==> src/rtl/decode_control_unit.sv <==
// decode_control_unit: main control decoder plus ALU control decoder for the
// single-cycle RV32I-subset core. Decode is purely combinational; the only
// state is a sticky flag recording that an unsupported opcode was observed.
module decode_control_unit (
    input  logic       clk,
    input  logic       rst,
    input  logic [6:0] opcode,
    input  logic [2:0] funct3,
    input  logic [6:0] funct7,
    output logic       reg_write,
    output logic       mem_read,
    output logic       mem_write,
    output logic       mem_to_reg,
    output logic       branch,
    output logic       alu_src,
    output logic [1:0] pc_src,
    output logic [2:0] imm_type,
    output logic [1:0] alu_op,
    output logic [3:0] alu_ctrl,
    output logic       illegal_op,
    output logic       illegal_seen
);

    localparam logic [6:0] OP_RTYPE  = 7'b0110011;
    localparam logic [6:0] OP_IARITH = 7'b0010011;
    localparam logic [6:0] OP_LOAD   = 7'b0000011;
    localparam logic [6:0] OP_STORE  = 7'b0100011;
    localparam logic [6:0] OP_BRANCH = 7'b1100011;

    localparam logic [2:0] IMM_I    = 3'b000;
    localparam logic [2:0] IMM_S    = 3'b001;
    localparam logic [2:0] IMM_B    = 3'b010;
    localparam logic [2:0] IMM_NONE = 3'b111;

    localparam logic [1:0] AOP_ADD  = 2'b00;
    localparam logic [1:0] AOP_SUB  = 2'b01;
    localparam logic [1:0] AOP_R    = 2'b10;

    localparam logic [3:0] ALU_AND  = 4'b0000;
    localparam logic [3:0] ALU_OR   = 4'b0001;
    localparam logic [3:0] ALU_ADD  = 4'b0010;
    localparam logic [3:0] ALU_XOR  = 4'b0011;
    localparam logic [3:0] ALU_SLL  = 4'b0100;
    localparam logic [3:0] ALU_SRL  = 4'b0101;
    localparam logic [3:0] ALU_SUB  = 4'b0110;
    localparam logic [3:0] ALU_SLT  = 4'b0111;
    localparam logic [3:0] ALU_SRA  = 4'b1000;
    localparam logic [3:0] ALU_SLTU = 4'b1001;

    // Main decoder: opcode to datapath controls; unknown opcodes decode to a safe no-op.
    always_comb begin
        reg_write  = 1'b0;
        mem_read   = 1'b0;
        mem_write  = 1'b0;
        mem_to_reg = 1'b0;
        branch     = 1'b0;
        alu_src    = 1'b0;
        pc_src     = 2'b00;
        imm_type   = IMM_NONE;
        alu_op     = AOP_ADD;
        illegal_op = 1'b0;
        case (opcode)
            OP_RTYPE: begin
                reg_write = 1'b1;
                alu_op    = AOP_R;
            end
            OP_IARITH: begin
                reg_write = 1'b1;
                alu_src   = 1'b1;
                imm_type  = IMM_I;
                alu_op    = 2'b11;
            end
            OP_LOAD: begin
                reg_write  = 1'b1;
                mem_read   = 1'b1;
                mem_to_reg = 1'b1;
                alu_src    = 1'b1;
                imm_type   = IMM_I;
            end
            OP_STORE: begin
                mem_write = 1'b1;
                alu_src   = 1'b1;
                imm_type  = IMM_S;
            end
            OP_BRANCH: begin
                branch   = 1'b1;
                pc_src   = 2'b01;
                imm_type = IMM_B;
                alu_op   = AOP_SUB;
            end
            default: begin
                illegal_op = 1'b1;
            end
        endcase
    end

    // ALU decoder: class code plus funct fields to ALU operation; only funct7[5] matters.
    always_comb begin
        alu_ctrl = ALU_ADD;
        case (alu_op)
            AOP_ADD: alu_ctrl = ALU_ADD;
            AOP_SUB: alu_ctrl = ALU_SUB;
            default: begin
                case (funct3)
                    3'b000: begin
                        // ADDI has no subtract form, so funct7 is only honoured for R-type.
                        if ((alu_op == AOP_R) && funct7[5]) begin
                            alu_ctrl = ALU_SUB;
                        end else begin
                            alu_ctrl = ALU_ADD;
                        end
                    end
                    3'b001: alu_ctrl = ALU_SLL;
                    3'b010: alu_ctrl = ALU_SLT;
                    3'b011: alu_ctrl = ALU_SLTU;
                    3'b100: alu_ctrl = ALU_XOR;
                    3'b101: begin
                        if (funct7[5]) begin
                            alu_ctrl = ALU_SRA;
                        end else begin
                            alu_ctrl = ALU_SRL;
                        end
                    end
                    3'b110: alu_ctrl = ALU_OR;
                    3'b111: alu_ctrl = ALU_AND;
                    default: alu_ctrl = ALU_ADD;
                endcase
            end
        endcase
    end

    // Sticky illegal-opcode flag: sets on any edge that sees an illegal opcode, clears only on reset.
    always_ff @(posedge clk or posedge rst) begin
        if (rst) begin
            illegal_seen <= 1'b0;
        end else begin
            illegal_seen <= illegal_seen | illegal_op;
        end
    end

endmodule

==> config.mk <==
export PLATFORM = ihp-sg13g2
export DESIGN_NAME = decode_control_unit
export DESIGN_NICKNAME = d
export VERILOG_FILES = /design/src/rtl/decode_control_unit.sv
export SDC_FILE = /design/constraint.sdc
export NUM_CORES = 1
export LEC_CHECK = 0
export BUFFER_PORTS_ARGS = -buffer_cell sg13g2_buf_2
export CAP_MARGIN = 20
export CORE_AREA = 25 25 88 91
export DETAILED_ROUTE_END_ITERATION = 7
export DIE_AREA = 0 0 113 116
export PLACE_DENSITY = 0.39
export SLEW_MARGIN = 20
export SYNTH_ARGS = -nofsm -noshare
export SYNTH_HDL_FRONTEND = slang
export SYNTH_SLANG_ARGS = --single-unit
export TNS_END_PERCENT = 100
==> constraint.sdc <==
create_clock -name clk -period 0.8 [get_ports clk]
set_input_delay 0.12 -clock clk [delete_from_list [all_inputs] [get_ports clk]]
set_output_delay 0.12 -clock clk [all_outputs]
set_load 0.02 [all_outputs]
# Word level (Yosys, flattened, before mapping)
# Index checks and enable logic that the tools add are counted.
[op_classes]
n_eq_ne = 14
mux = 13
bitwise = 1
n_reduce_logical = 7
[op_table]
columns = ["cell", "count"]
rows = [
  ["$pmux 4 s8", 1],
  ["$eq 7x6->1 const B", 2],
  ["$eq 3x3->1 const B", 4],
  ["$pmux 3 s3", 1],
  ["$pmux 4 s2", 1],
  ["$eq 7x2->1 const B", 1],
  ["$eq 7x5->1 const B", 1],
  ["$eq 7x7->1 const B", 1],
  ["$mux 1", 7],
  ["$eq 3x2->1 const B", 2],
  ["$pmux 2 s3", 1],
  ["$reduce_or 3->1", 2],
  ["$reduce_or 5->1", 1],
  ["$mux 4", 1],
  ["$eq 3x1->1 const B", 1],
  ["$logic_not 3->1", 1],
  ["$mux 3", 1],
  ["$eq 2x1->1 const B", 1],
  ["$eq 2x2->1 const B", 1],
  ["$logic_not 2->1", 1],
  ["$reduce_or 2->1", 1],
  ["$logic_and 1x1->1", 1],
  ["$or 1x1->1", 1],
]
[word_totals]
ff_bits = 1
in_bits = 19
output_inout_bits = 19

# Logic depth before layout (Yosys ltp)
# Gate-level depths: netlist of the first run.
[depth]
word_depth = 7
mapped_depth = 5
ltp_nobuf = 3

# Worst setup path before layout of the first run
# No wires, ideal clock.
[synth_path]
path_kind = "input port to output port"
from = "input port opcode[2]"
to = "output port mem_to_reg"
arrival_ps = 886
required_ps = 680
slack_ps = -206
stages = 5
path_cell_list = "nor2_2 nand3_1 buf_4 nor4_1 buf_1"
[synth_between]
elab_chain_len = 2
[synth_rtl]
columns = ["item", "line", "rtl"]
rows = [
  ["start, declared", "7", "input logic [6:0] opcode,"],
  ["$eq 7x2->1", "--", ""],
  ["$mux 1", "--", ""],
  ["end, declared", "13", "output logic mem_to_reg,"],
]
# No other way between the ends.

# Worst setup path in the final report of the first run
[layout_path]
from = "input port opcode[2]"
to = "output port alu_ctrl[1]"
[layout_between]
elab_chain_len = 4
[layout_rtl]
columns = ["item", "line", "rtl"]
rows = [
  ["$eq 7x7->1, or another cell as far along", "62", "case (opcode)"],
  ["$pmux 2 s3 (*)", "62", ""],
  ["$eq 2x1->1 / $logic_not 2->1 (equally long branches)", "100", "case (alu_op)"],
  ["$pmux 4 s2 (*)", "100", ""],
  ["end, declared", "19", "output logic [3:0] alu_ctrl,"],
]
# Mark *: on every way between the ends. The rest lies on a longest branch, timed or not.

==> impl_metrics.env, run 1 <==
export IMPL_outcome="finished, violations left"
export IMPL_failed_checks="setup timing"
export IMPL_syn_cell_area_sq_um=535
export IMPL_num_vias=449
export IMPL_synth_seq_cells=1
export IMPL_synth_xor_area_frac=0
export IMPL_final_common_cell="buf_2"
export IMPL_fin_crit_ps=890
export IMPL_core_area_sq_mm=0.00401
export IMPL_p_int_mw=0.148
export IMPL_rows=17
export IMPL_antenna_left=0
export IMPL_whs_path_depth=1
export IMPL_path_max_fanout=4
export IMPL_end_kind="primary output"
export IMPL_drt_wl_total_um=2220
export IMPL_rsz0062_at_grt="true"
export IMPL_reg2reg_depth=1
export IMPL_syn_avg_cell_area_sq_um=10.9
export IMPL_min_delay_start="illegal_seen"
export IMPL_die_w_um=113
export IMPL_drv_fanout=0
export IMPL_maxCapViolCount=0
export IMPL_power_leader="combinational cells"
export IMPL_grt_pass1_wl_um=3180
export IMPL_synthSimpleGateAreaFrac=0.536
export IMPL_fp_dieH_um=116
export IMPL_placed_cells=87
export IMPL_powerDensity_mw_per_mm2=182
export IMPL_synth_cells=49
export IMPL_slew_headroom=0.940
export IMPL_gr_usage_all_layers=0.0211
export IMPL_fin_cells=90
export IMPL_grt_pass1_vias=499
export IMPL_final_core_util=0.284
export IMPL_yosysSeqAreaShare=0.0915
export IMPL_port_buffers=30
export IMPL_post_dp_hpwl_um=1960
export IMPL_drive_gt1_frac=0.522
export IMPL_synth_fp_nets=68
export IMPL_drt_iter0_drc=40
export IMPL_antenna_found_initial=0
export IMPL_crit_required_ps=680
export IMPL_cp_startpoint="opcode[2]"
export IMPL_hold_viol=0
export IMPL_grt_max_degree=8
export IMPL_critical_path_class="in -> out"
export IMPL_powerSeq_mw=0.0609
export IMPL_io_pins=38
export IMPL_drc=0
export IMPL_wire_per_inst_um=24.6
export IMPL_largest_reg_flops=1
export IMPL_taps=0
export IMPL_ir_drop_mv=0.575
export IMPL_fin_crit_sh=1.11
export IMPL_max_freq_mhz=1120
export IMPL_final_cell_mix="buf_2 (24), buf_1 (11), buf_8 (7), nand2_1 (4)"
export IMPL_initial_utilization=0.133
export IMPL_critical_path_arrival_ps=770
export IMPL_yosys_warnings=1
export IMPL_multiInputGateArea_sq_um=445
export IMPL_hold_path_class="reg -> reg"
export IMPL_clk_latency_ps=0
export IMPL_setup_violations=13
export IMPL_rrSetupSlack_ps=430
export IMPL_regMostFlops="illegal_seen"
export IMPL_cp_slowest_cell="or3_1"
export IMPL_path_clk_slew_ps=0
export IMPL_power_switching_mw=0.0596
export IMPL_slew_viol_final=0
export IMPL_top_regs="illegal_seen x1"
export IMPL_ff_latch_area_sq_um=49.0
export IMPL_worstPathCellList="buf_16, nor2_2, nand3_1, buf_2, or3_1, buf_8"
export IMPL_dieArea_sq_mm=0.0131
export IMPL_diodes=0
export IMPL_r2r_start="illegal_seen"
export IMPL_combPwrFrac=0.706
export IMPL_viasPerCell=4.99
export IMPL_synth_mux_area_frac=0.0339
export IMPL_layout_setup_ws_ps=-90.1
export IMPL_grt_overflow=0
export IMPL_p_seq_frac=0.294
export IMPL_place_gp_congestion=0.549
export IMPL_synth_comb_area_leader="simple AND/OR/NAND/NOR gates"
export IMPL_cp_start_kind="input pin"
export IMPL_drtPass1Iterations=3
export IMPL_synth_compound_area_frac=0.149
export IMPL_fin_nets=111
export IMPL_power_leakage_nw=188
export IMPL_finalClockSkew_ps=0
export IMPL_worst_pin_slew_ps=150
export IMPL_fillerInstances=283
export IMPL_synth_distinct_cells=23
export IMPL_area_growth_syn_to_layout_pct=113
export IMPL_comb_power_mw=0.146
export IMPL_slowest_delay_ps=170
export IMPL_swShare=0.287
## per-layer routing
layer,part of all wire,vias up,GRT usage,routed length (um)
Metal2,0.47,200,0.0432,1030
Metal3,0.53,0,0.0412,1180
Metal4,0,0,0,0
Metal1,-,249,-,-
Metal5,0,-,0,0
## worst paths after layout
check | endpoint
setup / recovery | alu_ctrl[1]
hold / removal | illegal_seen
setup reg to reg | illegal_seen
hold reg to reg | illegal_seen
max in group asynchronous | illegal_seen
min in group asynchronous | illegal_seen
## cell type report
type / count / share of cell area
inverters: 2 / 0.00955
multi-input cells: 39 / 0.390
flip-flops and latches: 1 / 0.0430
tie cells: 1 / 0.00637
repair buffers: 47 / 0.551
## power groups by stage
stage / logic, mW / registers, mW / clock network [mW]
after floorplan: 0.0583 / 0.0609 / 0
after global placement: 0.103 / 0.0609 / 0
after detailed placement: 0.105 / 0.0609 / 0
after CTS: 0.119 / 0.0609 / 0
after global routing: 0.160 / 0.0608 / 0
## cells by family (layout without fill, tap and decap cells)
logic type      count (synthesis)  in the layout
compound gates                  8              8
buf+inv                         8             49
flops                           1              1
mux                             1              1
other cells                     1              1
simple gates                   30             30
## critical path, delay by kind of cell
kind	cells	cell delay (ps)
buf+inv	3	280
simple gates	3	370
## cell usage after synthesis
library cell / count / area, sq um
nand2_1: 5 / 36.3
buf_8: 2 / 47.2
a22oi_1: 1 / 10.8
a21oi_1: 3 / 27.2
nor2b_1: 3 / 27.2
nor4_1: 2 / 21.8
buf_4: 1 / 14.5
or3_1: 2 / 25.4
nand2b_1: 3 / 27.2
buf_1: 3 / 21.8
a221oi_1: 1 / 14.5
nand3_1: 2 / 18.1
nor2_2: 1 / 10.9
mux2_1: 1 / 18.1
nand3b_1: 3 / 38.1
nor2_1: 2 / 14.5
nor3_1: 4 / 36.3
and3_1: 1 / 12.7
inv_1: 2 / 10.9
o21ai_1: 3 / 27.2
tielo: 1 / 7.26
and2_1: 2 / 18.1
dfrbpq_1: 1 / 49.0
## stage by stage
stage               area [sq um]  hold slack [ps]  power, mW  setup WS [ps]  setup TNS (ps)
global placement             855              295      0.164           -120           -1080
floorplan                    546              251      0.119          -41.7           -65.2
CTS                          963              298      0.180          -89.0            -545
global route                1140              305      0.220           -152           -1520
finish                      1140              292      0.207          -90.1            -708
detailed placement           855              296      0.165           -121           -1030
## repair_timing
action | in CTS | in global routing
endpoints found under the setup margin | 12 | 17
gates resized for setup | 9 | 16
pin swaps | 8 | 9
setup buffers | 3 | 2
hold buffers | 0 | 0
No activity file was read; power rests on OpenSTA's default activity.
==> run 2: changes to the inputs <==
- SKIP_CTS_REPAIR_TIMING: unset -> 1
==> run 2 against run 1 <==
  * The flow still finishes with violations (setup timing)
  * Utilization shrank 1.7 points
  * Register-to-register slack is essentially flat
  * Global-route usage shrank 0.070 points
  * Clock skew is the same
  * Final area shrank 5.9%
  * Sequential cell count is the same
  * Via count shrank 2.9%
  * Final cell count shrank 1.1%
  * Combinational power shrank 8%
  * Sequential share of layout area grew 0.27 points
  * Power shrank 5.5%
  * First-iteration DRC count shrank 18%
  * Largest cell class unchanged
  * Largest power group unchanged
  * Highest routed layer unchanged
==> impl_metrics.env, run 2 (synthesis results as in run 1) <==
export IMPL_p_int_mw=0.138
export IMPL_critical_path_arrival_ps=760
export IMPL_fin_tns_setup_ps=-538
export IMPL_fin_crit_ps=884
export IMPL_slew_viol_final=0
export IMPL_drive_gt1_frac=0.472
export IMPL_area_growth_syn_to_layout_pct=100
export IMPL_crit_required_ps=680
export IMPL_worst_r2r_endpoint="illegal_seen"
export IMPL_drt_wl_total_um=2220
export IMPL_reg2reg_depth=1
export IMPL_final_cell_mix="buf_2 (23), buf_1 (12), buf_8 (7), nand2_1 (5)"
export IMPL_r2r_start="illegal_seen"
export IMPL_powerSeq_mw=0.0609
export IMPL_grt_pass1_wl_um=3050
export IMPL_diodes=0
export IMPL_power_leakage_nw=191
export IMPL_combPwrFrac=0.688
export IMPL_worst_pin_slew_ps=153
export IMPL_end_kind="primary output"
export IMPL_failed_checks="setup timing"
export IMPL_fin_cells=89
export IMPL_fillerInstances=291
export IMPL_fin_crit_sh=1.10
export IMPL_largest_reg_flops=1
export IMPL_dieArea_sq_mm=0.0131
export IMPL_die_w_um=113
export IMPL_fp_dieH_um=116
export IMPL_grt_max_degree=8
export IMPL_drt_iter0_drc=33
export IMPL_setup_worst_path_end="alu_ctrl[1]"
export IMPL_slew_headroom=0.939
export IMPL_rsz0062_at_grt="true"
export IMPL_finalClockSkew_ps=0
export IMPL_regMostFlops="illegal_seen"
export IMPL_place_gp_congestion=0.549
export IMPL_hold_path_class="reg -> reg"
export IMPL_fin_nets=110
export IMPL_antenna_left=0
export IMPL_hold_viol=0
export IMPL_outcome="finished, violations left"
export IMPL_p_seq_frac=0.311
export IMPL_grt_overflow=0
export IMPL_cp_startpoint="opcode[2]"
export IMPL_path_clk_slew_ps=0
export IMPL_path_max_fanout=4
export IMPL_layout_setup_ws_ps=-83.9
export IMPL_gr_usage_all_layers=0.0204
export IMPL_comb_power_mw=0.135
export IMPL_maxCapViolCount=0
export IMPL_core_area_sq_mm=0.00401
export IMPL_critical_path_class="in -> out"
export IMPL_port_buffers=30
export IMPL_post_dp_hpwl_um=1960
export IMPL_taps=0
export IMPL_ir_drop_mv=0.583
export IMPL_power_leader="combinational cells"
export IMPL_final_core_util=0.267
export IMPL_drv_fanout=0
export IMPL_drc=0
export IMPL_placed_cells=87
export IMPL_num_vias=436
export IMPL_swShare=0.297
export IMPL_io_pins=38
export IMPL_max_freq_mhz=1130
export IMPL_top_regs="illegal_seen x1"
export IMPL_drtPass1Iterations=4
export IMPL_rows=17
export IMPL_setup_violations=12
export IMPL_clk_latency_ps=0
export IMPL_viasPerCell=4.90
export IMPL_final_common_cell="buf_2"
export IMPL_p_total_mw=0.196
export IMPL_rrSetupSlack_ps=430
export IMPL_wire_per_inst_um=25.0
export IMPL_initial_utilization=0.133
export IMPL_cp_start_kind="input pin"
export IMPL_powerDensity_mw_per_mm2=183
export IMPL_grt_pass1_vias=481
export IMPL_antenna_found_initial=0
export IMPL_power_switching_mw=0.0581
==> run 2: cell count changes in the layout (fill, tap and decap cells not counted) <==
cell | before | now
buf_1 | 11 | 12
buf_16 | 3 | 2
buf_2 | 24 | 23
nand2_1 | 4 | 5
nand2_2 | 1 | 0
nand2b_1 | 2 | 3
nand2b_2 | 1 | 0
nor4_1 | 0 | 1
nor4_2 | 2 | 1
==> run 2: layout make-up <==
| cell class | count | area, sq um | area share |
|---|---|---|---|
| inverters | 2 | 10.9 | 0.0102 |
| multi-input cells | 39 | 425 | 0.396 |
| flip-flops and latches | 1 | 49.0 | 0.0457 |
| tie cells | 1 | 7.26 | 0.00677 |
| repair buffers | 46 | 581 | 0.541 |
==> run 2: power groups by stage <==
stage	clock network (mW)	registers, mW	logic [mW]
floorplan	0	0.0609	0.0583
global placement	0	0.0609	0.103
detailed placement	0	0.0609	0.105
CTS	0	0.0609	0.105
global route	0	0.0608	0.148
==> run 2: how the worst min path moves through the flow <==
stage,start,endpoint,slack (ps),cells past startpoint
floorplan,rst,illegal_seen,250,1
global placement,illegal_seen,illegal_seen,300,1
detailed placement,illegal_seen,illegal_seen,300,1
CTS,illegal_seen,illegal_seen,300,1
global route,illegal_seen,illegal_seen,300,1
finish,illegal_seen,illegal_seen,290,1
==> run 2: per-layer routing <==
layer	wire length, um	vias up	track usage
Metal4	0	0	0
Metal3	1160	0	0.0406
Metal2	1060	190	0.0408
Metal5	0	-	0
Metal1	-	246	-
==> run 2: stage by stage <==
stage	hold WS, ps	setup WS [ps]	area (sq um)
final	292	-83.9	1070
after global routing	305	-147	1070
after CTS	298	-127	855
after detailed placement	296	-121	855
after global placement	295	-120	855
after floorplan	251	-41.7	546
==> run 2: worst max-delay path, cell delays in order <==
cell,delay [ps]
buf_2,60
nor2_2,50
nand3_1,140
buf_2,130
or3_1,170
buf_8,90
==> run 3: changes to the inputs <==
- BUFFER_PORTS_ARGS: -buffer_cell sg13g2_buf_2 -> unset
- DONT_BUFFER_PORTS: unset -> 1
- PLACE_DENSITY: 0.39 -> 0.3
==> run 3 against run 2 <==
  * Via count fell by 21%
  * The flow now finishes without violations
  * Global-route usage decreased by 0.16 points
  * Maximum frequency up 16%
  * Largest power group is now registers
  * Utilization is 9.7 points lower
==> impl_metrics.env, run 3 (synthesis results as in run 1) <==
export IMPL_cp_start_kind="input pin"
export IMPL_cp_common_cell="buf_4"
export IMPL_ir_drop_mv=0.563
export IMPL_power_leader="registers"
export IMPL_hold_path_class="in -> async"
export IMPL_fin_area_sq_um=682
export IMPL_place_gp_congestion=0.533
export IMPL_worstPathCellList="nor2_2, nand3_1, buf_4, buf_4, nor3_2, buf_2"
export IMPL_path_max_fanout=8
export IMPL_grt_max_degree=12
export IMPL_crit_required_ps=680
export IMPL_final_cell_mix="buf_2 (9), nand2_1 (5), buf_1 (5)"
export IMPL_fin_crit_sh=0.948
export IMPL_diodes=0
export IMPL_grt_overflow=0
export IMPL_num_vias=346
export IMPL_grt_pass1_wl_um=2690
export IMPL_fin_crit_ps=759
export IMPL_critical_path_arrival_ps=640
export IMPL_drive_gt1_frac=0.311
export IMPL_hold_viol=0
export IMPL_rows=17
export IMPL_slew_headroom=0.942
export IMPL_slowest_delay_ps=120
export IMPL_finalClockSkew_ps=0
export IMPL_antenna_left=0
export IMPL_fp_dieH_um=116
export IMPL_regMostFlops="illegal_seen"
export IMPL_drt_iter0_drc=28
export IMPL_rsz0062_at_grt="true"
export IMPL_wire_per_inst_um=32.1
export IMPL_port_buffers=0
export IMPL_max_freq_mhz=1320
export IMPL_maxCapViolCount=0
export IMPL_grt_pass1_vias=364
export IMPL_area_growth_syn_to_layout_pct=27.5
export IMPL_power_leakage_nw=208
export IMPL_drc=0
export IMPL_core_area_sq_mm=0.00401
export IMPL_die_w_um=113
export IMPL_powerDensity_mw_per_mm2=178
export IMPL_path_clk_slew_ps=0
export IMPL_powerSeq_mw=0.0609
export IMPL_p_total_mw=0.121
export IMPL_critical_path_class="in -> out"
export IMPL_dieArea_sq_mm=0.0131
export IMPL_cp_slowest_cell="buf_2"
export IMPL_fin_tns_setup_ps=0
export IMPL_swShare=0.261
export IMPL_end_kind="primary output"
export IMPL_p_seq_frac=0.502
export IMPL_setup_violations=0
export IMPL_fin_nets=82
export IMPL_final_common_cell="buf_2"
export IMPL_placed_cell_area_sq_um=655
export IMPL_drt_wl_total_um=1960
export IMPL_clk_latency_ps=0
export IMPL_drv_fanout=0
export IMPL_reg2reg_depth=1
export IMPL_taps=0
export IMPL_power_switching_mw=0.0317
export IMPL_io_pins=38
export IMPL_combPwrFrac=0.496
export IMPL_antenna_found_initial=0
export IMPL_post_dp_hpwl_um=1700
export IMPL_gr_usage_all_layers=0.0188
export IMPL_drtPass1Iterations=2
export IMPL_worst_pin_slew_ps=146
export IMPL_top_regs="illegal_seen x1"
export IMPL_largest_reg_flops=1
export IMPL_slew_viol_final=0
export IMPL_initial_utilization=0.133
export IMPL_p_int_mw=0.0893
export IMPL_viasPerCell=5.67
export IMPL_outcome="completed"
export IMPL_comb_power_mw=0.0602
[run 3: cell types whose count changed in the layout (fill, tap and decap cells not counted)]
| cell | previous run | this run |
|---|---|---|
| buf_16 | 2 | 0 |
| nor2_1 | 0 | 2 |
| nor2_2 | 3 | 1 |
| buf_8 | 7 | 2 |
| buf_2 | 23 | 9 |
| nor3_2 | 3 | 2 |
| buf_1 | 12 | 5 |
| nor3_1 | 1 | 2 |
| nor4_2 | 1 | 2 |
| nor4_1 | 1 | 0 |
[run 3: worst paths after layout]
kind / from / endpoint / slack (ps)
max: opcode[2] / alu_ctrl[0] / 40
min: rst / illegal_seen / 250
max reg2reg: illegal_seen / illegal_seen / 350
min reg2reg: illegal_seen / illegal_seen / 370
max in group asynchronous: rst / illegal_seen / 530
min in group clk: opcode[6] / illegal_seen / 280
[run 3: area by class of cell]
type	count	area (sq um)
Multi-Input combinational cell	39	421
Inverter	2	10.9
Sequential cell	1	49.0
Timing Repair Buffer	18	194
Tie cell	1	7.26
Fill cell	310	3330
[run 3: worst max-delay path: cells and delay by family]
family                 cells  cell delay [ps]
buffers and inverters      3              310
AND/OR/NAND/NOR            3              200
[run 3: power groups by stage]
stage                     clock [mW]  combinational (mW)  sequential (mW)
after global routing               0              0.0666           0.0608
after CTS                          0              0.0575           0.0609
after detailed placement           0              0.0573           0.0609
after global placement             0              0.0568           0.0609
after floorplan                    0              0.0583           0.0609
[run 3: metal layers]
metal,share of wire,global-route usage,vias to the layer above,routed length [um]
Metal1,-,-,190,-
Metal2,0.42,0.0348,156,821
Metal3,0.58,0.0395,0,1140
Metal4,0,0,0,0
Metal5,0,0,-,0
[run 3: per-stage QoR]
step,hold WS (ps),utilization,instances,worst slack [ps]
after floorplan,251,-,49,-41.7
final,253,0.170,61,41.2
after global placement,254,0.163,61,7.33
after CTS,254,0.163,61,-9.42
after global routing,254,0.170,61,-25.6
after detailed placement,254,0.163,61,-3.01
